<file path="src/rtl/serial_add_pkg.sv">
// Shared types and constants for the byte-serial adder controller.
package serial_add_pkg;

    localparam int LANE_W = 8;

    typedef enum logic [1:0] {
        IDLE = 2'd0,
        ADD  = 2'd1,
        DONE = 2'd2
    } state_t;

    // Width of a lane index able to address n lanes (at least 1 bit).
    function automatic int clog2(input int n);
        int r;
        r = 0;
        for (int i = 0; i < 31; i++) begin
            if ((1 << i) < n) begin
                r = i + 1;
            end
        end
        return (r < 1) ? 1 : r;
    endfunction

endpackage

</file>
<file path="src/rtl/serial_add_byte_adc.sv">
// byte_adc: one byte lane of the serial adder, 8-bit add with carry-in.
// An 8-bit carry-select slice (two nibbles, upper nibble precomputed for both
// incoming carries) produces a+b; the lane carry-in then selects between that
// result and the result plus one. Purely combinational.
module byte_adc
    import serial_add_pkg::*;
(
    input  logic [LANE_W-1:0] a,
    input  logic [LANE_W-1:0] b,
    input  logic              cin,
    output logic [LANE_W-1:0] s,
    output logic              cout
);

    logic [4:0] lo;
    logic [4:0] hi0;
    logic [4:0] hi1;
    logic [8:0] slice_sum;
    logic [8:0] slice_inc;

    // Carry-select slice for a+b, then the +1 select driven by cin.
    always_comb begin
        lo        = {1'b0, a[3:0]} + {1'b0, b[3:0]};
        hi0       = {1'b0, a[7:4]} + {1'b0, b[7:4]};
        hi1       = hi0 + 5'd1;
        slice_sum = lo[4] ? {hi1, lo[3:0]} : {hi0, lo[3:0]};
        slice_inc = slice_sum + 9'd1;
        {cout, s} = cin ? slice_inc : slice_sum;
    end

endmodule

</file>
<file path="src/rtl/serial_add_ctrl.sv">
// serial_add_ctrl: adds two NBYTES-wide operands one byte lane per cycle,
// LSB lane first, with the inter-lane carry held in a register.
// Optional build macro SERIAL_ADD_SUB_EN adds a `sub` input that turns the
// operation into a - b (B lanes inverted, initial carry 1).
//
// Handshake: start is a request that is taken only while busy is low (IDLE);
// a, b (and sub) are captured on that edge and later changes are ignored.
// There is no ready back-pressure on the result: done pulses for one cycle
// when sum/carry are final, and they hold until the next accepted start.
module serial_add_ctrl
    import serial_add_pkg::*;
#(
    parameter  int NBYTES = 4,
    localparam int W      = 8 * NBYTES
) (
    input  logic         clk,
    input  logic         rst_n,
    input  logic         start,
    input  logic [W-1:0] a,
    input  logic [W-1:0] b,
`ifdef SERIAL_ADD_SUB_EN
    input  logic         sub,
`endif
    output logic         busy,
    output logic         done,
    output logic [W-1:0] sum,
    output logic         carry
);

    localparam int            IW   = clog2(NBYTES);
    localparam logic [IW-1:0] LAST = IW'(NBYTES - 1);

    state_t              state;
    state_t              state_nxt;
    logic   [IW-1:0]     idx;
    logic   [W-1:0]      a_reg;
    logic   [W-1:0]      b_reg;
    logic                c_reg;
    logic   [LANE_W-1:0] a_lane;
    logic   [LANE_W-1:0] b_lane;
    logic   [LANE_W-1:0] lane_s;
    logic                lane_c;
    logic                accept;
    logic                cin_init;

    assign accept = (state == IDLE) && start;

`ifdef SERIAL_ADD_SUB_EN
    logic sub_reg;

    // Subtract mode captured with the operands; held for the whole operation.
    always_ff @(posedge clk or negedge rst_n) begin
        if (!rst_n) begin
            sub_reg <= 1'b0;
        end else if (accept) begin
            sub_reg <= sub;
        end
    end

    assign cin_init = sub;
    assign b_lane   = sub_reg ? ~b_reg[int'(idx)*LANE_W +: LANE_W]
                              :  b_reg[int'(idx)*LANE_W +: LANE_W];
`else
    assign cin_init = 1'b0;
    assign b_lane   = b_reg[int'(idx)*LANE_W +: LANE_W];
`endif

    assign a_lane = a_reg[int'(idx)*LANE_W +: LANE_W];

    byte_adc u_lane (
        .a    (a_lane),
        .b    (b_lane),
        .cin  (c_reg),
        .s    (lane_s),
        .cout (lane_c)
    );

    // State register.
    always_ff @(posedge clk or negedge rst_n) begin
        if (!rst_n) begin
            state <= IDLE;
        end else begin
            state <= state_nxt;
        end
    end

    // Next-state logic and status outputs decoded from the state.
    always_comb begin
        state_nxt = state;
        busy      = 1'b0;
        done      = 1'b0;
        case (state)
            IDLE: begin
                if (start) begin
                    state_nxt = ADD;
                end
            end
            ADD: begin
                busy = 1'b1;
                if (idx == LAST) begin
                    state_nxt = DONE;
                end
            end
            DONE: begin
                busy      = 1'b1;
                done      = 1'b1;
                state_nxt = IDLE;
            end
            default: state_nxt = IDLE;
        endcase
    end

    // Operand capture on accept, then one result lane and carry per ADD cycle.
    always_ff @(posedge clk or negedge rst_n) begin
        if (!rst_n) begin
            a_reg <= '0;
            b_reg <= '0;
            sum   <= '0;
            carry <= 1'b0;
            c_reg <= 1'b0;
            idx   <= '0;
        end else if (accept) begin
            a_reg <= a;
            b_reg <= b;
            sum   <= '0;
            carry <= 1'b0;
            c_reg <= cin_init;
            idx   <= '0;
        end else if (state == ADD) begin
            sum[int'(idx)*LANE_W +: LANE_W] <= lane_s;
            c_reg <= lane_c;
            if (idx == LAST) begin
                carry <= lane_c;
                idx   <= '0;
            end else begin
                idx <= idx + 1'b1;
            end
        end
    end

endmodule

</file>
<file path="config.mk">
export PLATFORM = asap7
export DESIGN_NAME = serial_add_ctrl
export DESIGN_NICKNAME = d
export VERILOG_FILES = /design/src/rtl/serial_add_pkg.sv /design/src/rtl/serial_add_byte_adc.sv /design/src/rtl/serial_add_ctrl.sv
export SDC_FILE = /design/constraint.sdc
export NUM_CORES = 1
export LEC_CHECK = 0
export BUFFER_PORTS_ARGS = -buffer_cell BUFx4_ASAP7_75t_R
export CORE_MARGIN = 2
export CORE_UTILIZATION = 52
export CORNER = TC
export CTS_CLUSTER_DIAMETER = 5
export DETAILED_ROUTE_END_ITERATION = 7
export PLACE_DENSITY = 0.86
export SYNTH_ARGS = -nofsm -noshare
export SYNTH_HDL_FRONTEND = slang
export SYNTH_SLANG_ARGS = --single-unit
</file>
<file path="constraint.sdc">
# times in ps, capacitances in fF
create_clock -name clk -period 450 [get_ports clk]
set_input_delay 90 -clock clk [delete_from_list [all_inputs] [get_ports clk]]
set_output_delay 90 -clock clk [all_outputs]
set_load 0.5 [all_outputs]
</file>
==> run metrics, run 1 <==
drt initial violations between 200 and 250; Worst slew margin about an eighth; DRT Wirelength around 1800 um; fin util 66.1%; DRC viols 0; RSZ-0062 raised after global routing true; M2 track demand over resource between 10% and 20%; cell chain of the critical path BUFx6f -> NAND2x2 -> OA211x2 -> NOR2x1 -> AOI21x1 -> FAx1 -> INVx1 -> FAx1 -> FAx1 -> BUFx3 -> NOR2x2 -> AND2x2 -> AO221x1 -> OR3x2; clock latency on the worst-skew pair slightly below 70 ps; reg2reg path depth 14; fin crit share ~100%; die area 281 um2; CTS clk-pin slew, worst paths 31 ps; Crit path top cell by count FAx1; GR Layer Usage M3 15.6%; critical path startpoint category flip-flop; distinct cell type count after synthesis 38; 1st-pass router iterations 6; status complete, no violations; final worst path period need around 450 ps; Placer Congestion around 0.57; area grow syn2layout 23.2%; worst r2r src idx[0]; Die Y roughly 17 um; final hold violations 0; first-pass GRT wire length 2850 um; die width approximately 17 um; Max Slew Vio Count 0; CP peak stage delay between 70 and 80 ps; largest net degree at the start of global routing ~100; IO buf count 101; Netlist Area Pre-Place ~85 um2; Post-DP HPWL between 1000 and 1500 um; crit path capture sum[15]; vias per std cell between 6 and 7; CTS H-tree depth 3; worst min path class input pin to flip-flop; Worst setup startpoint idx[0]; DR vias between 6k and 7k; Max-Cap Viols 0; Max Freq ~2200 MHz; WL/cell a little over 2 um; R2R Path End sum[15]; Rows 46; Most Crowded Layer GR M2; Syn. warnings 1; CP Max Fanout 5; final-layout fill cell count 780; CP arrival between 500 and 600 ps; ANT cells 0; TritonCTS clock tree built; #FFs+latches synth between 100 and 150; layout cell share with drive strength beyond 1 34.5%; crit path kind flip-flop to flip-flop; fin nets about 870; Finish-stage setup viols 0; buffer depth of the longest clock path 2; CTS sink count approximately 100; Syn Inst Count approximately 600; Seq/Total Area, Yosys 45.7%; Routed Antenna Nets 0; Synth Area per Inst between 0.1 and 0.15 um2; Starting Density around 54%; slowest CP cell DFFASRHQNx1; worst-margin pin slew 280 ps; Std-Cell Core Area approximately 160 um2; grt ovf 0; M4 Usage GRT 3.02%; Ports 102; number of global-route vias before repair ~5.6k; Final Skew approximately 5.3 ps; Root Buffer BUFx4; cts bufs inserted 9; CP required between 500 and 600 ps; global-route usage over all layers between 7 and 8%; critical path endpoint category flip-flop; r2r setup slk around 3 ps
metal layers:
metal  routed length, um  share of wire [%]
M2                   621                 34
M4                   222                 12
M5                    73                4.0
M7                     0                  0
M3                   885                 49
M6                     0                  0
cell usage in the layout (no fill, tap or decap), types with 17 or more instances in the layout:
cell type and count:
AO21x1 89, BUFx4 110, OR3x1 17, TIEHIx1 102
OA21x2 18, BUFx3 27, INVx1 71, AND3x1 31
NAND2x1 31, AND2x2 43, NOR2x1 43, DFFASRHQNx1 102
OA211x2 19
worst min path at each step:
| stage | start | endpoint | slack [ps] | depth (start not counted) |
|---|---|---|---|---|
| 2_1_floorplan | a_reg[10] | a_reg[10] | 68 | 2 |
| 3_3_place_gp | a_reg[6] | a_reg[6] | 70 | 2 |
| 3_5_place_dp | a_reg[0] | a_reg[0] | 70 | 2 |
| 4_1_cts | a[7] | a_reg[7] | 42 | 2 |
| 5_1_grt | a[16] | a_reg[16] | 38 | 2 |
| 6_report | a[7] | a_reg[7] | 43 | 2 |
critical path: cells and delay by family, from the launching register on:
family / cells / cell delay [ps]
flip-flops: 1 / 80
adder cells (fa/ha/maj): 3 / 106
buffers and inverters: 3 / 77
AO/OA/AOI/OAI: 3 / 82
AND/OR/NAND/NOR: 5 / 94
cell type report:
class | count | area [um2] | share of cell area [%]
timing repair buffer | 134 | 13.5 | 13.0
inverter | 73 | 3.22 | 3.09
clock buffer | 12 | 1.53 | 1.47
clock inverter | 4 | 0.627 | 0.602
tie | 102 | 4.46 | 4.28
tap | 92 | 2.68 | 2.58
multi-input combinational | 375 | 39.4 | 37.9
sequential | 102 | 38.7 | 37.1
what timing repair did:
action                                  in CTS  in global routing
setup buffers                                2                  3
pin swaps                                    3                  3
hold buffers                                 0                  0
endpoints found under the setup margin       5                 14
gates cloned                                 2                  0
resized for setup                            5                  3
cells by family after synthesis:
family          count (synthesis)  synth area share (%)
other cells                     1                0.0517
compound gates                175                  23.9
simple gates                  185                  19.5
xor+xnor                       10                  1.93
fa+ha+maj                       5                  1.12
buf+inv                       111                  7.71
flops                         102                  45.7
per-stage QoR:
step           area [um2]  setup WS, ps  TNS (ps)  hold slack (ps)  instances
2_1_floorplan        89.0         -36.9      -147             68.0        690
3_3_place_gp          101          1.34         0             70.1        871
3_5_place_dp          101         -9.55     -34.8             70.3        871
4_1_cts               104         0.702         0             42.3        891
5_1_grt               104         -16.0     -60.0             38.5        894
6_report              104          2.99         0             43.3        894
synth_stat cells:
master / n / area share (%)
OR3x2: 3 / 0.36
FAx1: 4 / 0.97
AO32x1: 1 / 0.14
AND2x2: 43 / 4.4
AO21x2: 1 / 0.12
XNOR2x1: 1 / 0.21
OAI21x1: 1 / 0.14
BUFx12f: 1 / 0.31
OA21x2: 18 / 2.2
AO211x2: 10 / 2.8
MAJx2: 1 / 0.16
NOR2x1: 44 / 4.6
AND4x1: 1 / 0.12
NAND2x1: 32 / 3.3
OA211x2: 19 / 2.6
BUFx6f: 3 / 0.52
INVx1: 71 / 3.7
BUFx2: 28 / 2.4
AO221x1: 9 / 1.6
OR2x2: 9 / 0.93
XOR2x1: 1 / 0.21
AO22x1: 3 / 0.47
AOI221x1: 1 / 0.24
BUFx3: 5 / 0.52
XNOR2x2: 7 / 1.3
AO21x1: 90 / 9.3
INVx2: 2 / 0.14
AOI21x1: 9 / 1.2
DFFASRHQNx1: 102 / 46
XOR2x2: 1 / 0.19
AND3x1: 32 / 3.3
OR4x1: 3 / 0.36
BUFx4f: 1 / 0.14
TIEHIx1: 1 / 0.052
NAND3x2: 1 / 0.34
OR3x1: 17 / 1.8
AOI211x1: 6 / 1.2
AO31x2: 7 / 1.9
Power of run 1 is left out: the tool's default activity adds up to more than one toggle a clock period on the data nets, which glitch-free logic cannot reach.
==> run 2, diff against run 1 <==
- PLACE_DENSITY: 0.86 -> 0.78
- RECOVER_POWER: default -> 50
==> run metrics, run 2 (synthesis results as in run 1) <==
Starting Density 53.6% (unchanged); Ports 102 (unchanged); layout cell share with drive strength beyond 1 34.7% (+0.16 points); ANT cells 0 (unchanged); final hold violations 0 (unchanged); CP Max Fanout 12 (+7); Final Skew 4.95 ps (-0.355 ps); Placer Congestion 0.564 (-1.9%); post-route non-filler standard cell count 896 (+0.22%); die area 281 um2 (unchanged); DR vias 5972 (-0.80%); worst-margin pin slew 486 ps (+207 ps); global-route usage over all layers 7.64% (-0.14 points); status finished with violations; worst r2r src idx[0]; Post-DP HPWL 1390 um (-0.43%); Max Slew Vio Count 103 (+103); CTS sink count 102 (unchanged); number of global-route vias before repair 5569 (-0.68%); Hold Path Sink a_reg[17]; Std-Cell Core Area 158 um2 (unchanged); r2r setup slk 5 ps (+2 ps); Finish-stage setup viols 0 (unchanged); area grow syn2layout 23.0%; reg2reg path depth 11 (-3); grt ovf 0 (unchanged); critical path endpoint category flip-flop; Placed Cells 874 (+0.34%); placed cell area 102 um2 (+0.37%); most frequent cells in the layout 109 x BUFx4, 102 x DFFASRHQNx1, 102 x TIEHIx1; 1st-pass router iterations 4 (-2); crit path kind flip-flop to flip-flop; CTS clk-pin slew, worst paths 28 ps (-3 ps); hold depth 2 (unchanged); largest net degree at the start of global routing 103 (unchanged); CP required 499 ps (-15 ps); CTS H-tree depth 3 (unchanged); cell chain of the critical path BUFx2 -> BUFx3 -> AND2x2 -> AO211x2 -> AND4x1 -> AOI221x1 -> OA21x2 -> XOR2x2 -> BUFx6f -> AND3x1 -> OR3x1; Final Cell Area 104 um2 (-0.15%); fin nets 871 (+0.35%); cts bufs inserted 9 (unchanged); failing checks max-slew violations; IO buf count 101 (unchanged); CP peak stage delay 78 ps (-2 ps); Max-Cap Viols 0 (unchanged); Die Y 16.8 um (unchanged); R2R Path End sum[7]; DRC viols 0 (unchanged); Routed Antenna Nets 0 (unchanged); critical path startpoint category flip-flop; TritonCTS clock tree built; CP top delay family simple AND/OR/NAND/NOR gates; DRT Wirelength 1780 um (-1.2%); Max Freq 2250 MHz (+0.41%); drt initial violations 241 (+19%); Worst Path Buf+Inv 3 (unchanged); Hold Crit Start a[17]; first-pass GRT wire length 2820 um (-0.91%); final worst path period need 445 ps (-1.84 ps); die width 16.8 um (unchanged); Rows 46 (unchanged); slowest CP cell DFFASRHQNx1; clock latency on the worst-skew pair 66 ps (-2 ps); buffer depth of the longest clock path 2 (unchanged); commonest non-fill, non-tap cell in the layout BUFx4; WL/cell 1.99 um (-1.4%); worst min path class input pin to flip-flop; fin crit share 98.9% (-0.41 points); fin util 66.0% (-0.10 points); CP arrival 494 ps (-17 ps); vias per std cell 6.67 (-1.0%); hold buffer count at CTS 0 (unchanged); Worst setup startpoint idx[0]; RSZ-0062 raised after global routing true; Worst slew margin -52.0% (-65 points); Root Buffer BUFx4
[run 2: cell types whose count changed in the layout (fill, tap and decap cells not counted), sizes merged]
cell     before  now
BUF         146  150
CKINVDC       1    0
INV          76   75
[run 2: worst reg2reg max path, stage by stage, from the launching register on]
cell and delay [ps]:
DFFASRHQNx1 78, BUFx2 36, BUFx3 30, AND2x2 32, AO211x2 28, AND4x1 40
AOI221x1 31, OA21x2 33, XOR2x2 50, BUFx6f 29, AND3x1 25, OR3x1 17
[run 2: worst max path at each step]
stage | endpoint | slack [ps] | cells past startpoint
detailed placement | sum[31] | -8 | 13
floorplan | sum[23] | -37 | 14
global placement | sum[31] | 0.5 | 13
global route | sum[15] | -8 | 14
CTS | sum[31] | 3 | 13
finish | sum[7] | 5 | 11
[run 2: timing repair]
action	4_1_cts	5_1_grt
setup endpoints to repair	4	4
gates cloned	0	2
setup buffers	2	3
resized for setup	0	4
pin swaps	2	2
[run 2: layout make-up]
| cell class | instances | area, um2 |
|---|---|---|
| Multi-Input combinational cell | 375 | 39.4 |
| Timing Repair Buffer | 137 | 13.7 |
| Sequential cell | 102 | 38.7 |
| Inverter | 73 | 3.22 |
| Tap cell | 92 | 2.68 |
| Tie cell | 102 | 4.46 |
| Clock inverter | 2 | 0.146 |
| Fill cell | 845 | 53.6 |
| Clock buffer | 13 | 1.68 |
[run 2: metal layers]
layer	wire length, um	GRT usage [%]
M7	0	0
M6	0	0
M5	71	2.55
M4	192	2.87
M3	847	14.8
M2	671	17.2
[run 2: through the flow]
| stage | setup WS [ps] | TNS [ps] | hold WS, ps |
|---|---|---|---|
| final | 4.83 | 0 | 47.2 |
| after global placement | 0.491 | 0 | 69.8 |
| after global routing | -8.09 | -30.3 | 41.4 |
| after floorplan | -36.9 | -147 | 68.0 |
| after detailed placement | -7.52 | -26.6 | 70.4 |
| after CTS | 3.43 | 0 | 45.1 |
Power of run 2 is left out for the same reason.
